## src/rtl/uart_tx_fifo.sv

```systemverilog
// uart_tx_fifo: byte FIFO in front of an 8N1 serial transmitter.
// CPU stores push bytes at full speed; the transmitter pops and shifts them
// out LSB first at CLKS_PER_BIT clocks per bit, back to back when queued.
module uart_tx_fifo #(
    parameter int unsigned CLKS_PER_BIT = 434,
    parameter int unsigned FIFO_DEPTH   = 16
) (
    input  logic                          clk,
    input  logic                          rst_n,
    input  logic [7:0]                    wdata,
    input  logic                          wen,
    output logic                          tx,
    output logic                          busy,
    output logic                          full,
    output logic [$clog2(FIFO_DEPTH):0]   count,
    output logic                          overflow
);

    localparam int unsigned PTR_W = $clog2(FIFO_DEPTH);
    localparam int unsigned CNT_W = PTR_W + 1;
    localparam int unsigned BC_W  = $clog2(CLKS_PER_BIT);

    localparam logic [BC_W-1:0]  BC_LAST  = BC_W'(CLKS_PER_BIT - 1);
    localparam logic [CNT_W-1:0] CNT_FULL = CNT_W'(FIFO_DEPTH);

    typedef enum logic [1:0] {
        IDLE  = 2'd0,
        START = 2'd1,
        DATA  = 2'd2,
        STOP  = 2'd3
    } state_t;

    state_t           state;
    state_t           state_nxt;
    logic [BC_W-1:0]  bc;
    logic [BC_W-1:0]  bc_nxt;
    logic [2:0]       idx;
    logic [2:0]       idx_nxt;
    logic [7:0]       shift;
    logic [7:0]       shift_nxt;

    logic [7:0]       mem [FIFO_DEPTH];
    logic [PTR_W-1:0] rd_ptr;
    logic [PTR_W-1:0] wr_ptr;

    logic             push;
    logic             pop;
    logic [CNT_W-1:0] count_nxt;
    logic             full_nxt;
    logic             tx_nxt;
    logic             busy_nxt;

    // A store is accepted only when the FIFO was not full before the edge,
    // regardless of a same-cycle pop.
    assign push = wen & ~full;

    // FIFO storage; no reset needed, occupancy governs validity.
    always_ff @(posedge clk) begin
        if (push) begin
            mem[wr_ptr] <= wdata;
        end
    end

    // Transmit FSM next state, baud counter, bit index and pop request.
    always_comb begin
        state_nxt = state;
        bc_nxt    = bc;
        idx_nxt   = idx;
        shift_nxt = shift;
        pop       = 1'b0;
        case (state)
            IDLE: begin
                if (count != '0) begin
                    pop       = 1'b1;
                    shift_nxt = mem[rd_ptr];
                    bc_nxt    = '0;
                    state_nxt = START;
                end
            end
            START: begin
                if (bc == BC_LAST) begin
                    bc_nxt    = '0;
                    idx_nxt   = '0;
                    state_nxt = DATA;
                end else begin
                    bc_nxt = bc + BC_W'(1);
                end
            end
            DATA: begin
                if (bc == BC_LAST) begin
                    bc_nxt = '0;
                    if (idx == 3'd7) begin
                        state_nxt = STOP;
                    end else begin
                        idx_nxt = idx + 3'd1;
                    end
                end else begin
                    bc_nxt = bc + BC_W'(1);
                end
            end
            STOP: begin
                if (bc == BC_LAST) begin
                    bc_nxt = '0;
                    // Chain straight into the next frame when data is waiting.
                    if (count != '0) begin
                        pop       = 1'b1;
                        shift_nxt = mem[rd_ptr];
                        state_nxt = START;
                    end else begin
                        state_nxt = IDLE;
                    end
                end else begin
                    bc_nxt = bc + BC_W'(1);
                end
            end
            default: begin
                state_nxt = IDLE;
            end
        endcase
    end

    // Occupancy bookkeeping and next values of the registered outputs.
    always_comb begin
        count_nxt = count;
        case ({push, pop})
            2'b10:   count_nxt = count + CNT_W'(1);
            2'b01:   count_nxt = count - CNT_W'(1);
            default: count_nxt = count;
        endcase
        full_nxt = (count_nxt == CNT_FULL);
        busy_nxt = (state_nxt != IDLE) || (count_nxt != '0);
        case (state_nxt)
            START:   tx_nxt = 1'b0;
            DATA:    tx_nxt = shift_nxt[idx_nxt];
            default: tx_nxt = 1'b1;
        endcase
    end

    // State, datapath and output registers with synchronous reset.
    always_ff @(posedge clk) begin
        if (!rst_n) begin
            state    <= IDLE;
            bc       <= '0;
            idx      <= '0;
            shift    <= '0;
            rd_ptr   <= '0;
            wr_ptr   <= '0;
            count    <= '0;
            full     <= 1'b0;
            overflow <= 1'b0;
            busy     <= 1'b0;
            tx       <= 1'b1;
        end else begin
            state    <= state_nxt;
            bc       <= bc_nxt;
            idx      <= idx_nxt;
            shift    <= shift_nxt;
            count    <= count_nxt;
            full     <= full_nxt;
            busy     <= busy_nxt;
            tx       <= tx_nxt;
            overflow <= overflow | (wen & full);
            if (push) begin
                wr_ptr <= wr_ptr + PTR_W'(1);
            end
            if (pop) begin
                rd_ptr <= rd_ptr + PTR_W'(1);
            end
        end
    end

endmodule

```

## config.mk

```make
export PLATFORM = ihp-sg13g2
export DESIGN_NAME = uart_tx_fifo
export DESIGN_NICKNAME = d
export VERILOG_FILES = /design/src/rtl/uart_tx_fifo.sv
export SDC_FILE = /design/constraint.sdc
export NUM_CORES = 1
export LEC_CHECK = 0
export ABC_AREA = 1
export BUFFER_PORTS_ARGS = -buffer_cell sg13g2_buf_2
export CAP_MARGIN = 20
export CORE_ASPECT_RATIO = 1.4
export CORE_MARGIN = 18
export CORE_UTILIZATION = 25
export CTS_CLUSTER_DIAMETER = 50
export DETAILED_ROUTE_END_ITERATION = 10
export MAX_ROUTING_LAYER = Metal4
export PLACE_DENSITY = 0.43
export SLEW_MARGIN = 20
export SYNTH_ARGS = -nofsm -noshare
export SYNTH_HDL_FRONTEND = slang
export SYNTH_SLANG_ARGS = --single-unit
export TNS_END_PERCENT = 50
```

## constraint.sdc

```tcl
create_clock -name clk -period 1.95 [get_ports clk]
set_clock_uncertainty 0.05 [all_clocks]
set_input_delay 0.39 -clock clk [delete_from_list [all_inputs] [get_ports clk]]
set_output_delay 0.39 -clock clk [all_outputs]
set_load 0.01 [all_outputs]
```

==> impl_metrics.json, run 1 <==
{
  "diodes": 0,
  "coreArea_sq_mm": 0.0606,
  "synth_flop_cell": "dfrbpq_1",
  "end_kind": "flop",
  "power_density_mw_per_mm2": 663,
  "yosysTopAreaCell": "dfrbpq_1",
  "fin_area_sq_mm": 0.0194,
  "finalHoldViolations": 0,
  "fin_hold_ws_ns": 0.216,
  "cts_buffers": 49,
  "drv_fanout": 1,
  "dr_total_vias": 6990,
  "clock_latency_ns": 0.30,
  "rsz0062_at_grt": "false",
  "chipHeight_um": 328,
  "drc": 0,
  "grt_max_degree": 17,
  "start_util_pct": 25.1,
  "first_pass_iters": 4,
  "root_buffer": "buf_16",
  "switching_share_pct": 22.2,
  "regArea_sq_mm": 0.00838,
  "clockPowerShare_pct": 39.2,
  "tns_ns": 0,
  "cts_resized": 0,
  "cts_tree": "built",
  "p_sw_w": 0.00285,
  "postCtsSetupBuffers": 0,
  "p_total_w": 0.0128,
  "ys_types": 28,
  "synth_xor_area_share_pct": 0.666,
  "yosysWarnings": 1,
  "grt_use_total_pct": 7.47,
  "wl_metal2_um": 18300,
  "cts_htree_levels": 5,
  "clockBufferDepth": 3,
  "clock_sinks": 171,
  "overflow": 0,
  "peakVddDrop_v": 0.0242,
  "dr_wl_metal3_um": 13000,
  "maxCapViolCount": 0,
  "rows": 77,
  "wl_um": 32000,
  "synth.area.mux_share_pct": 0,
  "avgSynthCellArea_sq_um": 15.1,
  "setup_viol_count_final": 0,
  "clk_transition_reported_paths_ns": 0.02,
  "placedInstanceArea_sq_mm": 0.0171,
  "area_delta_synth_final_pct": 27.0,
  "required_ns": 2.08,
  "dp_hpwl_um": 24300,
  "slew_violations": 0,
  "synth-compound-area-share_pct": 11.0,
  "post-route-util_pct": 31.9,
  "max_slew_margin_pct": 86.8,
  "cp-start-kind": "flop",
  "crit_type": "reg2reg",
  "synth_comb_area_leader": "simple AND/OR/NAND/NOR gates",
  "multi_input_comb_area_sq_mm": 0.00596,
  "leakagePower_nw": 2670,
  "comb_power_share_pct": 16.0,
  "cts_hold_buf": 0,
  "die-area_sq_mm": 0.0803,
  "place.gp.congestion": 0.543,
  "synth-simple-area-share_pct": 27.5,
  "synth.yosys.seq_area_share_pct": 54.9,
  "fmax_mhz": 578,
  "ant_nets": 0,
  "arrival_ns": 1.86,
  "first_global_vias": 7200,
  "taps": 0,
  "viasPerCell": 5.34,
  "placement.io_buffers": 19,
  "finalCritPeriodShare_pct": 88.7,
  "netlist_area_sq_mm": 0.0152,
  "failed_checks": "max-fanout violations",
  "ys_ff_latch": 171,
  "seq_power_share_pct": 44.8,
  "nNetsFinal": 1311,
  "status": "finished, violations left",
  "yosysMostFrequentCell": "nand2_1",
  "power.internal_w": 0.00999,
  "synth.area.top_cells": "dfrbpq_1 55%, nand2_1 11%, o21ai_1 7.9%",
  "synth_top_area_share_pct": 54.9,
  "hp-class": "in2reg",
  "grt_pass1_wl_um": 48600,
  "drive_above_1_share_pct": 7.87,
  "fin_crit_ns": 1.73,
  "die_x_um": 245,
  "postSynthCellCount": 1011,
  "fillers": 4069,
  "metal4_length_um": 557,
  "max_slew.worst_pin.slew_ns": 0.330,
  "wl_per_cell_um": 24.4,
  "antenna_found_initial": 0,
  "crit_fanout": 8,
  "netlist_top_cells_count": "236 x nand2_1, 171 x dfrbpq_1, 133 x o21ai_1",
  "drt_iter0_drc": 292,
  "ioPinCount": 20
}
## routing by layer
layer,vias up,share of wire (%),GRT usage [%]
Metal1,3851,-,-
Metal2,3091,57,14.1
Metal3,48,41,8.12
Metal4,0,1.7,0
Metal5,-,0,-
## registers in the layout, indices dropped and copies added, names as in the netlist, named ones only
signal / cells
count: 5
wr_ptr: 4
bc: 9
state: 2
tx: 1
rd_ptr: 4
shift: 8
mem: 128
full: 1
overflow: 1
busy: 1
idx: 3
## path summary, 6_finish.rpt
| kind | startpoint | end | slack, ns | depth (start not counted) |
|---|---|---|---|---|
| setup / recovery | flop | tx | 0.22 | 14 |
| setup reg to reg | flop | tx | 0.22 | 14 |
| hold reg to reg | rd_ptr[3] | flop | 0.23 | 1 |
| hold / removal | wdata[1] | mem[15][1] | 0.22 | 3 |
## logic make-up (layout without fill, tap and decap cells)
logic type      after synthesis  after routing
compound gates              181            181
xor+xnor                      7              7
buf+inv                     140            268
flops                       171            171
other cells                   1            171
simple gates                511            511
## per-stage QoR
| step | worst slack (ns) | instances |
|---|---|---|
| after floorplan | 0.589 | 1181 |
| after global placement | 0.155 | 1249 |
| after detailed placement | 0.134 | 1249 |
| after CTS | 0.192 | 1309 |
| after global routing | 0.0166 | 1309 |
| final | 0.220 | 1309 |
## power by group through the flow
stage | clock [W] | sequential, W | combinational, W
4_1_cts | 0.00511 | 0.00577 | 0.00210
2_1_floorplan | 0 | 0.00573 | 0.00142
3_5_place_dp | 0 | 0.00580 | 0.00209
5_1_grt | 0.00527 | 0.00581 | 0.00236
3_3_place_gp | 0 | 0.00580 | 0.00209
6_report | 0.00503 | 0.00576 | 0.00206
## layout by cell type, fill, tap and decap left out
cell type and count:
inv_2 1, buf_8 3, nor2b_2 2, a22oi_1 6, nor3_1 16, nand2b_1 60, nor3_2 2, nand2_1 236
o21ai_1 133, dfrbpq_1 171, nor2b_1 5, nand4_1 2, nand2_2 5, tiehi 171, a21oi_2 1, buf_16 49
buf_2 32, buf_4 4, nor2_2 3, a221oi_1 3, inv_1 93, nor2_1 64, nand3_1 100, xnor2_1 4
and2_1 1, inv_4 1, a21oi_1 38, nand3b_1 15, buf_1 85, xor2_1 3
## final cells by class
type,instances,share of cell area [%]
Timing Repair Buffer,124,5.35
Clock inverter,11,0.309
Sequential cell,171,43.3
Multi-Input combinational cell,699,30.8
Tie cell,171,6.41
Clock buffer,49,11.5
Inverter,84,2.40
## critical path, cell delays in order (launching register included)
cell and delay, ns:
dfrbpq_1 0.23, inv_1 0.19, buf_1 0.25, buf_1 0.16, nand2b_1 0.07, nand3_1 0.04, nand3_1 0.09, nand3_1 0.08
nand2_1 0.07, nand2_1 0.07, nand3_1 0.09, nand3_1 0.06, nand3_1 0.07, nand3_1 0.05, nand2_1 0.04
(Power assumes the default switching activity.)
==> inputs of run 2 (changes only) <==
--- a/config.mk
+++ b/config.mk
@@ -11,10 +11,11 @@
 export CORE_ASPECT_RATIO = 1.4
 export CORE_MARGIN = 18
 export CORE_UTILIZATION = 25
+export CTS_BUF_LIST = sg13g2_buf_8
 export CTS_CLUSTER_DIAMETER = 50
 export DETAILED_ROUTE_END_ITERATION = 10
 export MAX_ROUTING_LAYER = Metal4
-export PLACE_DENSITY = 0.43
+export PLACE_DENSITY = 0.39
 export SLEW_MARGIN = 20
 export SYNTH_ARGS = -nofsm -noshare
 export SYNTH_HDL_FRONTEND = slang
==> run 2 against run 1 <==
Compared with the run above: the run still ends with max-fanout violations unresolved; critical path depth fell by 1; core utilization fell by 1.7 points; final cell count fell by 0.23%; sequential power barely moved; combinational power rose by 2%; sequential share of layout area rose by 2.4 points; global-route usage rose by 0.44 points; final area fell by 5.3%; register-to-register slack improved by 0.04 ns; wire length rose by 5.6%; setup slack improved by 0.039 ns; flip-flop and latch count did not move; critical path type unchanged; largest power group unchanged.
==> impl_metrics.json, run 2 (synthesis gave the netlist of run 1 again) <==
{
  "rsz0062_at_grt": "false",
  "first_pass_iters": 4,
  "power.internal_w": 0.00819,
  "clockPowerShare_pct": 27.2,
  "multi_input_comb_area_sq_mm": 0.00596,
  "wl_per_cell_um": 25.8,
  "place.gp.congestion": 0.536,
  "arrival_ns": 1.84,
  "required_ns": 2.10,
  "largest_register": "mem",
  "switching_share_pct": 24.1,
  "end_kind": "flop",
  "root_buffer": "buf_8",
  "regArea_sq_mm": 0.00838,
  "drc": 0,
  "finalHoldViolations": 0,
  "status": "finished, violations left",
  "grt_pass1_wl_um": 51300,
  "slew_violations": 0,
  "setup_viol_count_final": 0,
  "start_util_pct": 25.1,
  "diodes": 0,
  "ant_nets": 0,
  "clock_latency_ns": 0.32,
  "viasPerCell": 5.40,
  "layout_commonest_cell": "nand2_1",
  "grt_max_degree": 17,
  "layout.cells.most_common_list": "236 x nand2_1, 171 x dfrbpq_1, 171 x tiehi",
  "cts_hold_buf": 0,
  "max_slew_margin_pct": 86.1,
  "rows": 77,
  "maxCapViolCount": 0,
  "comb_power_share_pct": 19.6,
  "crit_fanout": 8,
  "nNetsFinal": 1308,
  "max_slew.worst_pin.slew_ns": 0.349,
  "finalCritPeriodShare_pct": 86.7,
  "first_global_vias": 7426,
  "tns_ns": 0,
  "cts_buffers": 49,
  "fin_crit_ns": 1.69,
  "antenna_found_initial": 0,
  "taps": 0,
  "fmax_mhz": 591,
  "die-area_sq_mm": 0.0803,
  "chipHeight_um": 328,
  "drive_above_1_share_pct": 9.04,
  "largest_reg_flops": 128,
  "reg_top3": "mem: 128 flops, bc: 9 flops, shift: 8 flops",
  "area_delta_synth_final_pct": 20.3,
  "cts_tree": "built",
  "coreArea_sq_mm": 0.0606,
  "cts_htree_levels": 5,
  "dp_cells": 1244,
  "p_sw_w": 0.00260,
  "cts_resized": 0,
  "placement.io_buffers": 19,
  "drt_iter0_drc": 269,
  "crit_type": "reg2reg",
  "drv_fanout": 1,
  "wl_um": 33700,
  "dp_hpwl_um": 25900,
  "whs_path_depth": 3,
  "clock_sinks": 171,
  "rr_worst_depth": 13,
  "hp-class": "in2reg",
  "power_density_mw_per_mm2": 589,
  "fillers": 4167,
  "seq_power_share_pct": 53.2,
  "die_x_um": 245,
  "leakagePower_nw": 2690,
  "clockBufferDepth": 3,
  "failed_checks": "max-fanout violations",
  "clk_transition_reported_paths_ns": 0.03,
  "stdcell_count": 1306,
  "ioPinCount": 20,
  "cp-start-kind": "flop",
  "grt_use_total_pct": 7.91,
  "peakVddDrop_v": 0.0108,
  "postCtsSetupBuffers": 0,
  "overflow": 0,
  "dr_total_vias": 7046
}
-- run 2: cell type report --
type | count | area share, %
clock buffers | 49 | 6.30
clock inverters | 11 | 0.327
inverters | 84 | 2.53
multi-input cells | 699 | 32.5
flip-flops and latches | 171 | 45.7
tie cells | 171 | 6.77
repair buffers | 121 | 5.88
-- run 2: final timing paths --
kind            start         end  slack [ns]
max              flop          tx        0.26
min          wdata[3]  mem[15][3]        0.20
max reg2reg      flop          tx        0.26
min reg2reg  overflow    overflow        0.23
-- run 2: power by group through the flow --
stage	logic, W	clock network [W]	registers (W)
after floorplan	0.00142	0	0.00573
after global placement	0.00215	0	0.00579
after detailed placement	0.00215	0	0.00579
after CTS	0.00216	0.00302	0.00575
after global routing	0.00244	0.00319	0.00579
final	0.00211	0.00294	0.00574
-- run 2: metrics by stage --
| stage | worst slack [ns] | power [W] | cell area, sq um | utilization (%) | hold WS (ns) |
|---|---|---|---|---|---|
| final | 0.259 | 0.0108 | 18300 | 30.2 | 0.198 |
| after global routing | 0.0578 | 0.0114 | 18300 | 30.2 | 0.162 |
| after CTS | 0.128 | 0.0109 | 18300 | 30.2 | 0.165 |
| after detailed placement | 0.0774 | 0.00794 | 17100 | 28.2 | 0.229 |
| after global placement | 0.0982 | 0.00794 | 17100 | 28.2 | 0.225 |
| after floorplan | 0.589 | 0.00715 | 16500 | - | 0.207 |
-- run 2: critical path, stage by stage, from the launching register on --
cell and delay (ns):
dfrbpq_1 0.23, inv_1 0.24, buf_8 0.16, buf_1 0.09, nand3_1 0.10, nand3_1 0.06, nand3_1 0.16, nand2_1 0.11
nand2_1 0.07, nand3_1 0.05, nand3_1 0.08, nand3_1 0.06, nand3_1 0.07, nand2_1 0.04
-- run 2: metal layers --
metal   track usage, %  wire [um]  vias up
Metal5               -          0        -
Metal4               0        642        0
Metal3            8.40      13400       54
Metal2            15.2      19700     3153
Metal1               -          -     3839
==> inputs of run 3 (changes only) <==
--- a/config.mk
+++ b/config.mk
@@ -6,7 +6,7 @@
 export NUM_CORES = 1
 export LEC_CHECK = 0
 export ABC_AREA = 1
-export BUFFER_PORTS_ARGS = -buffer_cell sg13g2_buf_2
+export BUFFER_PORTS_ARGS = -buffer_cell sg13g2_buf_4
 export CAP_MARGIN = 20
 export CORE_ASPECT_RATIO = 1.4
 export CORE_MARGIN = 18
@@ -14,6 +14,7 @@
 export CTS_BUF_LIST = sg13g2_buf_8
 export CTS_CLUSTER_DIAMETER = 50
 export DETAILED_ROUTE_END_ITERATION = 10
+export GPL_ROUTABILITY_DRIVEN = 0
 export MAX_ROUTING_LAYER = Metal4
 export PLACE_DENSITY = 0.39
 export SLEW_MARGIN = 20
==> run 3 against run 2 <==
Compared with the run above: the flow still finishes with violations (max-fanout violations); register-to-register slack hardly changed; final cell count is 0.46% higher; core utilization is 0.16 points higher; via count is 0.65% lower; clock power hardly changed; largest cell class unchanged.
==> impl_metrics.json, run 3 (synthesis gave the netlist of run 1 again) <==
{
  "diodes": 0,
  "max_slew.worst_pin.slew_ns": 0.389,
  "crit_type": "reg2reg",
  "end_kind": "flop",
  "die-area_sq_mm": 0.0803,
  "largest_register": "mem",
  "chipHeight_um": 328,
  "setup_viol_count_final": 0,
  "failed_checks": "max-fanout violations",
  "required_ns": 2.10,
  "overflow": 0,
  "antenna_found_initial": 0,
  "status": "finished, violations left",
  "power_density_mw_per_mm2": 585,
  "layout.cells.most_common_list": "236 x nand2_1, 171 x dfrbpq_1, 171 x tiehi",
  "area_delta_synth_final_pct": 20.9,
  "post-place-ws_ns": 0.0413,
  "grt_use_total_pct": 7.64,
  "r2r-end": "tx",
  "root_buffer": "buf_8",
  "wl_um": 32700,
  "fin_crit_ns": 1.69,
  "rr_worst_depth": 12,
  "finalHoldViolations": 0,
  "placedInstanceArea_sq_mm": 0.0172,
  "slew_violations": 0,
  "arrival_ns": 1.84,
  "fin_area_sq_mm": 0.0184,
  "start_util_pct": 25.1,
  "rsz0062_at_grt": "false",
  "grt_pass1_wl_um": 49900,
  "fmax_mhz": 592,
  "wl_per_cell_um": 24.9,
  "dp_hpwl_um": 25500,
  "first_global_vias": 7329,
  "clock_sinks": 171,
  "ant_nets": 0,
  "viasPerCell": 5.34,
  "drv_fanout": 1,
  "first_pass_iters": 4,
  "layout_commonest_cell": "nand2_1",
  "reg_top3": "mem: 128 flops, bc: 9 flops, shift: 8 flops",
  "drt_iter0_drc": 228,
  "max_slew_margin_pct": 84.5,
  "cts_hold_buf": 0,
  "grt_max_degree": 17,
  "maxCapViolCount": 0,
  "taps": 0,
  "hold_start": "wdata[2]",
  "reg2reg_from": "bc[0]",
  "placement.io_buffers": 19,
  "clk_transition_reported_paths_ns": 0.03,
  "rows": 77,
  "cts_resized": 0,
  "drive_above_1_share_pct": 8.08,
  "r2r_slack_ns": 0.26,
  "cts_tree": "built",
  "drc": 0,
  "crit_fanout": 5,
  "dr_total_vias": 7000,
  "ioPinCount": 20,
  "worstHoldEndpoint": "mem[15][2]",
  "hp-class": "in2reg",
  "peakVddDrop_v": 0.0104,
  "postCtsSetupBuffers": 0,
  "leakagePower_nw": 2690,
  "finalCritPeriodShare_pct": 86.7,
  "clock_latency_ns": 0.32,
  "largest_reg_flops": 128,
  "tns_ns": 0,
  "die_x_um": 245,
  "cts_buffers": 49,
  "cts_htree_levels": 5,
  "nNetsFinal": 1314,
  "coreArea_sq_mm": 0.0606,
  "fin_ws_ns": 0.260,
  "clockBufferDepth": 3,
  "cp-start-kind": "flop",
  "whs_path_depth": 3
}
[run 3: worst max-delay path, cell delays in order, from the launching register on]
cell	delay (ns)
dfrbpq_1	0.23
nand2_2	0.07
nor2_2	0.05
nand3_1	0.23
inv_1	0.20
nand3_1	0.13
a21oi_2	0.15
inv_1	0.13
nand3_1	0.08
nand3_1	0.09
nand3_1	0.06
nand3_1	0.08
nand2_1	0.04
[run 3: worst max path at each step]
stage                      from        end  slack, ns  cells past startpoint
final                     bc[0]         tx       0.26                     12
after global placement      wen  mem[4][2]       0.06                      7
after floorplan             wen  mem[0][0]       0.59                      6
after global routing      bc[0]         tx       0.03                     11
after detailed placement    wen  mem[4][2]       0.04                      7
after CTS                 bc[0]         tx       0.19                     12
[run 3: area by class of cell]
class,instances,area [sq um]
clock inverters,11,59.9
clock buffers,49,1160
fillers,4179,42200
inverters,84,464
repair buffers,127,1170
multi-input cells,699,5960
tie cells,171,1240
flip-flops and latches,171,8380
[run 3: per-layer routing]
metal   vias up  wire (um)  global-route usage, %
Metal5        -          0                      -
Metal4        0        271                      0
Metal3       45      12900                   8.28
Metal2     3099      19500                   14.5
Metal1     3856          -                      -
[run 3: power breakdown]
part	total [W]	switching, W	internal (W)
clock	0.00293	0.00108	0.00186
combinational	0.00208	0.00126	0.000816
sequential	0.00576	0.000217	0.00554
total	0.0108	0.00256	0.00822
[run 3: through the flow]
stage / utilization (%) / hold slack [ns] / std cells / power, W
floorplan: - / 0.207 / 1181 / 0.00715
global placement: 28.4 / 0.226 / 1252 / 0.00795
detailed placement: 28.4 / 0.229 / 1252 / 0.00794
CTS: 30.4 / 0.156 / 1312 / 0.0109
global route: 30.4 / 0.142 / 1312 / 0.0114
finish: 30.4 / 0.191 / 1312 / 0.0108
